===== src/rtl/fighter_pkg.sv =====
// Shared types for the fighter pose controller: channel state encoding,
// pose codes and the action request priority.
package fighter_pkg;

  localparam int CNT_W = 8;

  typedef enum logic [2:0] {
    ST_IDLE    = 3'd0,
    ST_WALK_L  = 3'd1,
    ST_WALK_R  = 3'd2,
    ST_ACTION  = 3'd3,
    ST_RECOVER = 3'd4
  } state_t;

  localparam logic [2:0] POSE_STAND   = 3'd0;
  localparam logic [2:0] POSE_WALK    = 3'd1;
  localparam logic [2:0] POSE_PUNCH   = 3'd2;
  localparam logic [2:0] POSE_KICK    = 3'd3;
  localparam logic [2:0] POSE_JUMP    = 3'd4;
  localparam logic [2:0] POSE_DODGE   = 3'd5;
  localparam logic [2:0] POSE_RECOVER = 3'd6;

  // Simultaneous requests resolve dodge > jump > kick > fight.
  function automatic logic [2:0] action_pose(input logic kick, input logic fight,
                                             input logic jump, input logic dodge);
    logic [2:0] p;
    p = POSE_STAND;
    if (dodge)      p = POSE_DODGE;
    else if (jump)  p = POSE_JUMP;
    else if (kick)  p = POSE_KICK;
    else if (fight) p = POSE_PUNCH;
    return p;
  endfunction

endpackage


===== src/rtl/fighter_pose_chan.sv =====
// One fighter channel: movement/action FSM with tick-driven action and
// recovery timers; every output is registered from the next-state decode.
module fighter_pose_chan
  import fighter_pkg::*;
#(
  parameter int ACT_CYCLES      = 8,
  parameter int RECOVER_CYCLES  = 4,
  parameter bit RESET_FACE_LEFT = 1'b1
) (
  input  logic       Clk,
  input  logic       Reset,
  input  logic       tick,
  input  logic       left,
  input  logic       right,
  input  logic       kick,
  input  logic       fight,
  input  logic       jump,
  input  logic       dodge,
  output logic       face_left,
  output logic [2:0] pose,
  output logic       busy,
  output logic       action_done
);

  localparam logic [CNT_W-1:0] ACT_LOAD = CNT_W'(ACT_CYCLES - 1);
  localparam logic [CNT_W-1:0] REC_LOAD =
    (RECOVER_CYCLES == 0) ? '0 : CNT_W'(RECOVER_CYCLES - 1);

  state_t           state_reg, state_next;
  logic [CNT_W-1:0] cnt_reg, cnt_next;
  logic [2:0]       act_pose_reg, act_pose_next;
  logic             face_reg, face_next;
  logic [2:0]       pose_reg, pose_next;
  logic             busy_reg, busy_next;
  logic             done_reg, done_next;
  logic             any_action;

  assign any_action = kick | fight | jump | dodge;

  always_comb begin
    state_next    = state_reg;
    cnt_next      = cnt_reg;
    act_pose_next = act_pose_reg;
    face_next     = face_reg;
    done_next     = 1'b0;

    case (state_reg)
      ST_IDLE, ST_WALK_L, ST_WALK_R: begin
        if (any_action) begin
          state_next    = ST_ACTION;
          cnt_next      = ACT_LOAD;
          act_pose_next = action_pose(kick, fight, jump, dodge);
        end else if (left && !right) begin
          state_next = ST_WALK_L;
          face_next  = 1'b1;
        end else if (right && !left) begin
          state_next = ST_WALK_R;
          face_next  = 1'b0;
        end else begin
          state_next = ST_IDLE;
        end
      end

      ST_ACTION: begin
        if (tick) begin
          if (cnt_reg == '0) begin
            done_next = 1'b1;
            if (RECOVER_CYCLES == 0) begin
              state_next = ST_IDLE;
              cnt_next   = '0;
            end else begin
              state_next = ST_RECOVER;
              cnt_next   = REC_LOAD;
            end
          end else begin
            cnt_next = cnt_reg - 1'b1;
          end
        end
      end

      ST_RECOVER: begin
        if (tick) begin
          if (cnt_reg == '0) begin
            state_next = ST_IDLE;
          end else begin
            cnt_next = cnt_reg - 1'b1;
          end
        end
      end

      default: begin
        state_next = ST_IDLE;
        cnt_next   = '0;
      end
    endcase
  end

  // Outputs are decoded from the next state so they appear one edge after the inputs.
  always_comb begin
    pose_next = POSE_STAND;
    busy_next = 1'b0;
    case (state_next)
      ST_WALK_L, ST_WALK_R: pose_next = POSE_WALK;
      ST_ACTION: begin
        pose_next = act_pose_next;
        busy_next = 1'b1;
      end
      ST_RECOVER: begin
        pose_next = POSE_RECOVER;
        busy_next = 1'b1;
      end
      default: pose_next = POSE_STAND;
    endcase
  end

  always_ff @(posedge Clk) begin
    if (Reset) begin
      state_reg    <= ST_IDLE;
      cnt_reg      <= '0;
      act_pose_reg <= POSE_STAND;
      face_reg     <= RESET_FACE_LEFT;
      pose_reg     <= POSE_STAND;
      busy_reg     <= 1'b0;
      done_reg     <= 1'b0;
    end else begin
      state_reg    <= state_next;
      cnt_reg      <= cnt_next;
      act_pose_reg <= act_pose_next;
      face_reg     <= face_next;
      pose_reg     <= pose_next;
      busy_reg     <= busy_next;
      done_reg     <= done_next;
    end
  end

  assign face_left   = face_reg;
  assign pose        = pose_reg;
  assign busy        = busy_reg;
  assign action_done = done_reg;

endmodule


===== src/rtl/fighter_pose_ctrl.sv =====
// Multi-player pose controller: one independent channel per player,
// the top level only slices and packs the per-player vectors.
module fighter_pose_ctrl
  import fighter_pkg::*;
#(
  parameter int NUM_PLAYERS    = 2,
  parameter int ACT_CYCLES     = 8,
  parameter int RECOVER_CYCLES = 4
) (
  input  logic                     Clk,
  input  logic                     Reset,
  input  logic                     tick,
  input  logic [NUM_PLAYERS-1:0]   left,
  input  logic [NUM_PLAYERS-1:0]   right,
  input  logic [NUM_PLAYERS-1:0]   kick,
  input  logic [NUM_PLAYERS-1:0]   fight,
  input  logic [NUM_PLAYERS-1:0]   jump,
  input  logic [NUM_PLAYERS-1:0]   dodge,
  output logic [NUM_PLAYERS-1:0]   face_left,
  output logic [3*NUM_PLAYERS-1:0] pose,
  output logic [NUM_PLAYERS-1:0]   busy,
  output logic [NUM_PLAYERS-1:0]   action_done
);

  generate
    for (genvar gi = 0; gi < NUM_PLAYERS; gi++) begin : g_chan
      // Player 0 starts facing right, everyone else faces left toward it.
      fighter_pose_chan #(
        .ACT_CYCLES     (ACT_CYCLES),
        .RECOVER_CYCLES (RECOVER_CYCLES),
        .RESET_FACE_LEFT(gi != 0)
      ) u_chan (
        .Clk        (Clk),
        .Reset      (Reset),
        .tick       (tick),
        .left       (left[gi]),
        .right      (right[gi]),
        .kick       (kick[gi]),
        .fight      (fight[gi]),
        .jump       (jump[gi]),
        .dodge      (dodge[gi]),
        .face_left  (face_left[gi]),
        .pose       (pose[3*gi +: 3]),
        .busy       (busy[gi]),
        .action_done(action_done[gi])
      );
    end
  endgenerate

endmodule


===== config.mk =====
export PLATFORM = asap7
export DESIGN_NAME = fighter_pose_ctrl
export DESIGN_NICKNAME = d
export VERILOG_FILES = /design/src/rtl/fighter_pkg.sv /design/src/rtl/fighter_pose_chan.sv /design/src/rtl/fighter_pose_ctrl.sv
export SDC_FILE = /design/constraint.sdc
export NUM_CORES = 1
export LEC_CHECK = 0
export BUFFER_PORTS_ARGS = -buffer_cell BUFx2_ASAP7_75t_R
export CAP_MARGIN = 20
export CORE_MARGIN = 1
export CORE_UTILIZATION = 45
export CORNER = WC
export CTS_CLUSTER_SIZE = 12
export DETAILED_ROUTE_END_ITERATION = 10
export PLACE_DENSITY = 0.71
export SYNTH_ARGS = -nofsm -noshare
export SYNTH_HDL_FRONTEND = slang
export SYNTH_SLANG_ARGS = --single-unit

===== constraint.sdc =====
# times in ps, capacitances in fF
create_clock -name Clk -period 750 [get_ports Clk]
set_clock_uncertainty 15 [all_clocks]
set_input_delay 150 -clock Clk [delete_from_list [all_inputs] [get_ports Clk]]
set_output_delay 150 -clock Clk [all_outputs]
set_load 2 [all_outputs]

After elaboration in Yosys (flattened, before gate mapping)
Cells that the tools add are included.
W data, S select, Z words.

word-level totals
  word-level logic and storage cells = 127
  input bits = 15
  output and inout bits = 12
  register bits after elaboration = 40

operators by class
  add/sub/neg operators = 2
  multiplexer cells = 50
  bitwise logic cells = 11
  reductions and logical operators = 26
  equality and inequality tests = 24

operators by type and width
  kind                   number
  $mux W8                10
  $mux W3                22
  $pmux W8 S3            2
  $pmux W3 S3            4
  $eq A3 B2 Y1 const B   8
  $logic_not A8 Y1       2
  $sub A8 B1 Y8 const B  2
  $eq A3 B1 Y1 const B   4
  $eq A3 B3 Y1 const B   4
  $ne A2 B2 Y1 const B   6
  $reduce_or A3 Y1       4
  $mux W1                8
  $mux W2                4
  $reduce_and A4 Y1      2
  $reduce_or A2 Y1       4
  $logic_not A3 Y1       2
  $or A1 B1 Y1           6
  $reduce_and A3 Y1      2
  $not A1 Y1             5
  $logic_and A1 B1 Y1    4
  $logic_not A1 Y1       4
  $ne A2 B1 Y1 const B   2
  $reduce_bool A2 Y1     2

Longest topological paths before layout
Gate-level depths: netlist of run 1.

  depth after elaboration = 9
  mapped depth = 8
  gate-level depth less buffers = 6

Modules after synthesis
From an unflattened synthesis of run 1, not the netlist that was laid out.

second synthesis, totals
  cells, all modules = 253
  area total of the unflattened synthesis = 33.199 µm²

by module, submodules not included
  module                                 area an instance (µm²)  cells an instance  times used  sequential area each (µm²)
  fighter_pose_chan at g_chan[0].u_chan  16.709                  127                1           5.832
  fighter_pose_chan at g_chan[1].u_chan  16.490                  126                1           5.832

Worst setup path after synthesis of run 1
Ideal clock, no wire load.

  path type = input port to flip-flop
  start point = input dodge[0]
  end point = register g_chan[0].u_chan.cnt_reg[2]
  slack = 280.3 ps
  stages = 7
  data arrival time = 445.5 ps
  buffers on the path = 1
  required time = 725.8 ps
  library setup time = 9.2 ps
  path through = OR4x1 -> NAND2x1 -> OA211x2 -> AOI21x1 -> BUFx6f -> AO32x1 -> OA21x2

on the way
  cells in the longest elaborated chain, start to end = 3

RTL lines
  element                      RTL line                  text
  from (decl)                  fighter_pose_ctrl.sv:18   input logic [NUM_PLAYERS-1:0] dodge,
  $or A1 B1 Y1                 fighter_pose_chan.sv:38   assign any_action = kick | fight | jump | dodge;
  $ne A2 B1 Y1 (no line)       -
  $reduce_and A4 Y1 (no line)  -
  to (signal assigned)         fighter_pose_chan.sv:127  cnt_reg <= cnt_next;
  to (decl)                    fighter_pose_chan.sv:30   logic [CNT_W-1:0] cnt_reg, cnt_next;

No other way between the ends.
A chain may end at the register's enable or synchronous reset.

Final worst setup path of run 1
  start point = register g_chan[0].u_chan.state_reg[1]
  end point = register g_chan[0].u_chan.cnt_reg[6]

on the way
  cells in the longest elaborated chain, start to end = 4
  elaborated cells on any way between the ends = 12
  classes of those cells = eq/ne (8); mux (1); reduce/logical (3)

RTL lines
  element                                     RTL line                  text
  from (decl)                                 fighter_pose_chan.sv:29   state_t state_reg, state_next;
  from (signal assigned)                      fighter_pose_chan.sv:126  state_reg <= state_next;
  $eq A3 B1 Y1, or another cell as far along  fighter_pose_chan.sv:47   case (state_reg)
  $reduce_or A3 Y1                            fighter_pose_chan.sv:47
  $ne A2 B1 Y1 (no line)                      -
  $reduce_and A4 Y1 (no line)                 -

Several ways; a longest one is shown, not always the timed one.

==> results.py, run 1 <==
metrics = {
    "sta": {
        "hold_viol": 0,
        "fmax_mhz": 1830,
        "worst_slew_pin_slew_ps": 202,
        "final-max-slew-violation-count": 0,
        "finalSetupViolations": 0,
        "finalCritPeriodShare": 0.728,
        "rsz0062_at_grt": "no",
        "slew_headroom": 0.368,
        "finalSetupTns_ps": 0,
        "fin_crit_ps": 546,
    },
    "finish": {
        "final_common_cell": "DFFHQNx1",
        "syn_to_final_growth_pct": 8.66,
        "fin_util": 0.510,
        "mostFrequentLayoutCells": "40 x DFFHQNx1, 35 x INVx1, 31 x BUFx2",
        "drive_above_1_share": 0.298,
        "finalInstanceArea_um2": 34.4,
        "diodes": 0,
        "fin_nets": 286,
        "largest_register_ffs": 16,
        "nFillCells": 367,
    },
    "worst_setup_path": {
        "reg2reg_setup_slack_ps": 204,
        "reg2reg_depth": 6,
        "required_ps": 796,
        "r2r_end": "g_chan[0].u_chan.cnt_reg[6]$_SDFFE_PP0P_",
        "end_kind": "register",
        "crit_path_cell_trace": "OA21x2, NAND2x1, OA211x2, AOI21x1, AND5x1, AO21x1",
        "r2r-start": "g_chan[0].u_chan.state_reg[1]$_SDFF_PP0_",
        "cp_slowest_cell": "DFFHQNx1",
        "worstPathArrival_ps": 592,
        "path_class": "reg2reg",
        "slowest_delay_ps": 125,
        "cp_max_fo": 15,
        "start_kind": "register",
    },
    "detailed_routing": {
        "routed_wl_um": 500,
        "wl_m2_um": 217,
        "top_layer": "M5",
        "drtIter0Drc": 20,
        "via_per_inst": 6.49,
        "ant_nets": 0,
        "dr_wl_m3_um": 228,
        "wl_per_cell_um": 1.51,
        "m4_length_um": 32,
        "num_vias": 2154,
        "drc_errors": 0,
        "drt_pass1_iterations": 3,
    },
    "floorplanning": {
        "row_count": 30,
        "initial_utilization": 0.470,
        "die_h_um": 10.4,
        "die-area_um2": 108,
        "io_pins": 27,
        "die_w_um": 10.4,
        "core-area_um2": 67.4,
    },
    "global_route": {
        "grt_pass1_vias": 1961,
        "grt_pass1_wl_um": 828,
        "overflow": 0,
        "grt_max_degree": 21,
        "grtUsageTotal": 0.0587,
    },
    "power": {
        "power.total_w": 0.000113,
        "p_leak_nw": 398,
        "power.density_nw_per_um2": 3300,
        "ir_drop_v": 0.000939,
    },
    "placed_design": {
        "hpwl_um": 377,
        "gp_congestion": 0.525,
        "portBuffers": 26,
        "placed_area_um2": 33.6,
    },
    "synth": {
        "synth-warning-count": 1,
        "synthCells": 256,
        "synth.net_count": 271,
        "yosysSeqAreaShare": 0.369,
        "ys_ff_latch": 40,
        "synthesis.area_um2": 31.6,
        "synth.avg_cell_area_um2": 0.124,
        "synth_cell_types": 31,
        "ys_async_sr_fraction": 0,
        "synthFlopType": "DFFHQNx1",
    },
    "min_path": {
        "hold_end": "g_chan[0].u_chan.cnt_reg[7]$_SDFFE_PP0P_",
        "min_path_cells": 1,
        "hold_path.class": "reg2reg",
        "hold_start": "g_chan[0].u_chan.cnt_reg[7]$_SDFFE_PP0P_",
    },
    "cts": {
        "path_clk_slew_ps": 61,
        "clock-sinks": 40,
        "numCtsBuffers": 5,
        "cts_setup_buffers": 0,
        "ctsRootBufferMaster": "BUFx2",
        "tritoncts": "built",
        "clockBufferDepth": 2,
        "cts-htree-levels": 2,
        "ctsHoldBuffers": 0,
        "cts_resized": 0,
        "clk_latency_ps": 82,
    },
    "run_status": {
        "outcome": "complete, no violations",
    },
    "flow_run": {
        "maxCapViolations": 0,
    },
}
## kinds of logic after synthesis
group | share of synthesized area
AOI/OAI and AO/OA | 0.308
buffers and inverters | 0.102
xor gates and xnor gates | 0.0157
DFF | 0.369
and+or+nand+nor | 0.205
## worst max path at each step
stage                                             startpoint                                  endpoint  slack [ps]  depth (start not counted)
global route        g_chan[0].u_chan.state_reg[1]$_SDFF_PP0_  g_chan[0].u_chan.cnt_reg[5]$_SDFFE_PP0P_         185                          6
CTS                 g_chan[0].u_chan.state_reg[1]$_SDFF_PP0_  g_chan[0].u_chan.cnt_reg[6]$_SDFFE_PP0P_         206                          6
floorplan                                           dodge[0]  g_chan[0].u_chan.cnt_reg[2]$_SDFFE_PP0P_         280                          7
finish              g_chan[0].u_chan.state_reg[1]$_SDFF_PP0_  g_chan[0].u_chan.cnt_reg[6]$_SDFFE_PP0P_         204                          6
global placement                                     jump[0]  g_chan[0].u_chan.cnt_reg[6]$_SDFFE_PP0P_         192                          7
detailed placement                                   jump[0]  g_chan[0].u_chan.cnt_reg[6]$_SDFFE_PP0P_         184                          7
## layer usage
metal | GRT usage | up-vias
M2 | 0.135 | 1145
M7 | 0 | -
M3 | 0.106 | 80
M1 | - | 903
M6 | 0 | 0
M4 | 0.0219 | 26
M5 | 0.0248 | 0
## cell usage after synthesis, drive strengths merged (2+ instances only)
master | number | area [um^2]
OAI21 | 12 | 1.40
OR4 | 2 | 0.204
AND2 | 7 | 0.612
AND3 | 18 | 1.69
AO21 | 28 | 2.49
DFFHQN | 40 | 11.7
INV | 35 | 1.53
AO32 | 2 | 0.233
NAND2 | 14 | 1.22
XNOR2 | 2 | 0.335
AOI21 | 14 | 1.63
AND5 | 3 | 0.350
OA211 | 6 | 0.700
OA21 | 24 | 2.45
AND4 | 6 | 0.671
OR3 | 9 | 0.787
AOI211 | 2 | 0.350
NOR2 | 9 | 0.787
BUF | 18 | 1.71
## stage by stage
step,instances,setup WS (ps),hold slack (ps)
5_1_grt,332,185,82.8
2_1_floorplan,256,280,70.2
6_report,332,204,77.7
4_1_cts,332,206,77.7
3_5_place_dp,324,184,78.6
3_3_place_gp,324,192,78.0
## cell type report
cell class                 instances  area (um^2)  share of cell area
inverter                          35         1.53              0.0445
timing repair buffer              26         1.90              0.0551
clock buffer                       7        0.685              0.0199
clock inverter                     1        0.117             0.00339
tap                               60         1.75              0.0509
multi-input combinational        163         16.7               0.487
sequential                        40         11.7               0.339
## critical path, delay by kind of cell, from the launching register on
kind / cells / cell delay (ps)
compound gates: 4 / 264
simple gates: 2 / 119
flops: 1 / 125
## where the power goes
group	leakage [nW]	total (W)	switching [W]	internal (W)
sequential	112	0.0000570	0.00000299	0.0000539
combinational	273	0.0000267	0.0000138	0.0000127
clock	13.0	0.0000296	0.0000171	0.0000125
Power figures use the tool's default switching activity.
==> run 2, diff against run 1 <==
==> constraint.sdc (replaced) <==
# times in ps, capacitances in fF
create_clock -name Clk -period 520 [get_ports Clk]
set_clock_uncertainty 15 [all_clocks]
set_input_delay 104 -clock Clk [delete_from_list [all_inputs] [get_ports Clk]]
set_output_delay 104 -clock Clk [all_outputs]
set_load 2 [all_outputs]
==> run 2 against run 1 <==
Compared with the run above: total power is 40% higher; highest routed layer unchanged; largest power group unchanged; critical path depth grew 1; largest cell class unchanged; wire length up 1.8%.
==> results.py, run 2 (synthesis gave the netlist of run 1 again) <==
metrics = {
    "cts": {
        "path_clk_slew_ps": 56,
        "clock-sinks": 40,
        "cts_setup_buffers": 0,
        "clockBufferDepth": 2,
        "ctsRootBufferMaster": "BUFx2",
        "tritoncts": "built",
        "clk_latency_ps": 82,
        "ctsHoldBuffers": 0,
        "numCtsBuffers": 5,
        "cts_resized": 0,
        "cts-htree-levels": 2,
    },
    "sta": {
        "finalSetupViolations": 0,
        "slew_headroom": 0.393,
        "hold_viol": 0,
        "rsz0062_at_grt": "no",
        "fmax_mhz": 2160,
        "final-max-slew-violation-count": 0,
        "fin_crit_ps": 464,
        "finalCritPeriodShare": 0.892,
        "finalSetupTns_ps": 0,
        "fin_hold_ws_ps": 47.5,
        "worst_slew_pin_slew_ps": 194,
    },
    "global_route": {
        "grt-busiest-layer": "M2",
        "grt_pass1_vias": 2014,
        "grtUsagem2": 0.147,
        "grtUsageTotal": 0.0608,
        "overflow": 0,
        "use_m4": 0.0190,
        "grt_max_degree": 20,
        "grt_util_m3": 0.106,
        "grt_pass1_wl_um": 882,
    },
    "finish": {
        "drive_above_1_share": 0.320,
        "syn_to_final_growth_pct": 10.3,
        "diodes": 0,
        "fin_nets": 295,
        "finalInstanceArea_um2": 34.9,
        "largest_register_ffs": 16,
        "mostFrequentLayoutCells": "40 x BUFx2, 40 x DFFHQNx1, 35 x INVx1",
        "fin_util": 0.518,
    },
    "floorplanning": {
        "die_w_um": 10.4,
        "initial_utilization": 0.470,
        "core-area_um2": 67.4,
        "die-area_um2": 108,
        "die_h_um": 10.4,
        "row_count": 30,
        "io_pins": 27,
    },
    "detailed_routing": {
        "wl_m2_um": 231,
        "routed_wl_um": 509,
        "dr_wl_m3_um": 225,
        "drt_pass1_iterations": 3,
        "m4_length_um": 25,
        "drc_errors": 0,
        "ant_nets": 0,
        "via_per_inst": 6.33,
        "drtIter0Drc": 44,
        "wl_per_cell_um": 1.49,
        "num_vias": 2157,
    },
    "worst_setup_path": {
        "start_kind": "register",
        "reg2reg_setup_slack_ps": 56,
        "required_ps": 585,
        "cp_max_fo": 12,
        "end_kind": "register",
        "worstPathArrival_ps": 528,
        "path_class": "reg2reg",
    },
    "flow_run": {
        "maxCapViolations": 0,
    },
    "placed_design": {
        "gp_congestion": 0.519,
        "placed_area_um2": 34.2,
        "hpwl_um": 384,
        "portBuffers": 26,
    },
    "min_path": {
        "hold_path.class": "in2reg",
    },
    "power": {
        "p_leak_nw": 405,
        "ir_drop_v": 0.00116,
        "power.density_nw_per_um2": 4560,
        "power.total_w": 0.000159,
    },
    "run_status": {
        "outcome": "complete, no violations",
    },
}
## run 2: changes by cell type in the layout (fill, tap and decap cells not counted), sizes merged
cell,before,now
BUF,33,42
## run 2: layout make-up
| class | count | area [um^2] |
|---|---|---|
| Fill cell | 369 | 32.5 |
| Sequential cell | 40 | 11.7 |
| Tap cell | 60 | 1.75 |
| Clock buffer | 7 | 0.598 |
| Timing Repair Buffer | 35 | 2.55 |
| Inverter | 35 | 1.53 |
| Multi-Input combinational cell | 163 | 16.7 |
| Clock inverter | 1 | 0.0729 |
## run 2: through the flow
| stage | cells | worst slack (ps) |
|---|---|---|
| floorplan | 256 | 87.3 |
| global placement | 333 | 34.3 |
| detailed placement | 333 | 30.2 |
| CTS | 341 | 55.5 |
| global route | 341 | 34.4 |
| finish | 341 | 56.4 |
## run 2: power by group
group,switching [W],leakage (nW),internal [W]
logic,0.0000213,283,0.0000191
registers,0.00000330,112,0.0000777
clock network,0.0000235,9.55,0.0000138
total,0.0000482,405,0.000111
## run 2: final timing paths
path                                            startpoint                                  endpoint  cells past startpoint
setup / recovery  g_chan[0].u_chan.state_reg[1]$_SDFF_PP0_  g_chan[0].u_chan.cnt_reg[4]$_SDFFE_PP0P_                      7
hold / removal                                     left[1]  g_chan[1].u_chan.state_reg[0]$_SDFF_PP0_                      3
setup reg to reg  g_chan[0].u_chan.state_reg[1]$_SDFF_PP0_  g_chan[0].u_chan.cnt_reg[4]$_SDFFE_PP0P_                      7
hold reg to reg   g_chan[0].u_chan.cnt_reg[7]$_SDFFE_PP0P_  g_chan[0].u_chan.cnt_reg[7]$_SDFFE_PP0P_                      1
## run 2: critical path, stage by stage (launching register included)
cell and delay, ps:
DFFHQNx1 100, OA21x2 65, NAND2x1 23, OA211x2 57, AOI21x1 74, BUFx2 70
AOI21x1 20, OA21x2 37
## run 2: routing by layer
layer,vias to the layer above,part of all wire
M2,1143,0.45
M6,0,0
M7,-,0
M3,66,0.44
M1,922,-
M4,26,0.049
M5,0,0.053
==> run 3, diff against run 2 <==
==> constraint.sdc (replaced) <==
# times in ps, capacitances in fF
create_clock -name Clk -period 440 [get_ports Clk]
set_clock_uncertainty 15 [all_clocks]
set_input_delay 88 -clock Clk [delete_from_list [all_inputs] [get_ports Clk]]
set_output_delay 88 -clock Clk [all_outputs]
set_load 2 [all_outputs]
==> run 3 against run 2 <==
Compared with the run above: hold slack got worse by 17 ps; wire length rose by 2.2%; via count rose by 5.8%; global-route usage rose by 0.098 points; fmax rose by 8.9%; total power rose by 31%; combinational power rose by 29%; largest cell class unchanged; sequential share of layout area fell by 1.7 points.
==> results.py, run 3 (synthesis gave the netlist of run 1 again) <==
metrics = {
    "run_status": {
        "outcome": "complete, no violations",
    },
    "cts": {
        "clock-sinks": 40,
        "cts_setup_buffers": 0,
        "clk_latency_ps": 80,
        "cts-htree-levels": 2,
        "numCtsBuffers": 5,
        "cts_resized": 0,
        "clockBufferDepth": 2,
        "ctsHoldBuffers": 0,
        "tritoncts": "built",
        "ctsRootBufferMaster": "BUFx2",
        "path_clk_slew_ps": 57,
    },
    "power": {
        "p_leak_nw": 439,
        "ir_drop_v": 0.00150,
        "power.density_nw_per_um2": 5660,
    },
    "sta": {
        "finalSetupViolations": 0,
        "fin_hold_ws_ps": 30.7,
        "fmax_mhz": 2350,
        "rsz0062_at_grt": "no",
        "final-max-slew-violation-count": 0,
        "layout_setup_ws_ps": 14.2,
        "finalCritPeriodShare": 0.968,
        "fin_crit_ps": 426,
        "worst_slew_pin_slew_ps": 163,
        "slew_headroom": 0.492,
        "hold_viol": 0,
    },
    "detailed_routing": {
        "drt_pass1_iterations": 3,
        "num_vias": 2282,
        "via_per_inst": 6.32,
        "routed_wl_um": 520,
        "drc_errors": 0,
        "wl_per_cell_um": 1.44,
        "ant_nets": 0,
        "drtIter0Drc": 18,
    },
    "finish": {
        "diodes": 0,
        "largest_register_ffs": 16,
        "fin_nets": 316,
        "drive_above_1_share": 0.365,
        "syn_to_final_growth_pct": 16.3,
        "final_common_cell": "BUFx2",
        "mostFrequentLayoutCells": "60 x BUFx2, 40 x DFFHQNx1, 35 x INVx1",
    },
    "min_path": {
        "hold_path.class": "in2reg",
        "min_path_cells": 3,
    },
    "worst_setup_path": {
        "worstPathArrival_ps": 471,
        "end_kind": "register",
        "start_kind": "register",
        "reg2reg_setup_slack_ps": 14,
        "cp_max_fo": 8,
        "reg2reg_depth": 6,
        "required_ps": 485,
        "path_class": "reg2reg",
    },
    "global_route": {
        "grt_max_degree": 20,
        "overflow": 0,
        "grt_pass1_wl_um": 876,
        "grt_pass1_vias": 2065,
        "grtUsageTotal": 0.0618,
    },
    "placed_design": {
        "portBuffers": 26,
        "hpwl_um": 407,
        "preCtsSetupSlack_ps": -2.19,
        "gp_congestion": 0.515,
    },
    "flow_run": {
        "maxCapViolations": 0,
    },
    "floorplanning": {
        "die_h_um": 10.4,
        "die_w_um": 10.4,
        "core-area_um2": 67.4,
        "row_count": 30,
        "io_pins": 27,
        "die-area_um2": 108,
        "initial_utilization": 0.470,
    },
}
## run 3: cell count changes in the layout (fill, tap and decap cells not counted)
cell and change:
BUFx4f -2, BUFx2 +20, BUFx24 +1, INVx3 -1, BUFx10 +1, BUFx3 +1
## run 3: worst paths after layout
| kind | startpoint | end |
|---|---|---|
| min | left[1] | g_chan[1].u_chan.state_reg[0]$_SDFF_PP0_ |
| max reg2reg | g_chan[1].u_chan.cnt_reg[6]$_SDFFE_PP0P_ | g_chan[1].u_chan.cnt_reg[7]$_SDFFE_PP0P_ |
| min reg2reg | g_chan[0].u_chan.cnt_reg[7]$_SDFFE_PP0P_ | g_chan[0].u_chan.cnt_reg[7]$_SDFFE_PP0P_ |
| max | g_chan[1].u_chan.cnt_reg[6]$_SDFFE_PP0P_ | g_chan[1].u_chan.cnt_reg[7]$_SDFFE_PP0P_ |
## run 3: power breakdown
part           switching, W  internal, W  total (W)
registers        0.00000269    0.0000918  0.0000946
logic             0.0000272    0.0000248  0.0000523
clock network     0.0000270    0.0000344  0.0000614
total             0.0000569     0.000151   0.000208
## run 3: area by class of cell
cell class / count / area (um^2)
well taps: 60 / 1.75
multi-input cells: 163 / 16.7
flip-flops and latches: 40 / 11.7
clock buffers: 7 / 1.01
inverters: 35 / 1.53
repair buffers: 56 / 4.10
fillers: 360 / 30.6
## run 3: through the flow
| stage | util | power (W) | cells | setup TNS [ps] | cell area [um^2] |
|---|---|---|---|---|---|
| after global routing | 0.546 | 0.000215 | 361 | 0 | 36.8 |
| after CTS | 0.546 | 0.000209 | 361 | 0 | 36.8 |
| after detailed placement | 0.531 | 0.000150 | 354 | -2.19 | 35.8 |
| after floorplan | - | 0.000141 | 256 | 0 | 31.6 |
| final | 0.546 | 0.000208 | 361 | 0 | 36.8 |
| after global placement | 0.531 | 0.000150 | 354 | -0.543 | 35.8 |
## run 3: layer usage
layer	part of all wire	track usage	wire, um	vias to the layer above
M6	0	0	0	0
M1	-	-	-	962
M5	0.044	0.0240	23	0
M2	0.43	0.143	221	1195
M3	0.46	0.116	241	100
M7	0	0	0	-
M4	0.065	0.0182	34	25
## run 3: worst max-delay path, stage by stage (launching register included)
cell      delay, ps
DFFHQNx1        102
AND3x1           55
AND3x1           65
NAND2x1          27
OA211x2          80
AOI21x1          24
OA21x2           35
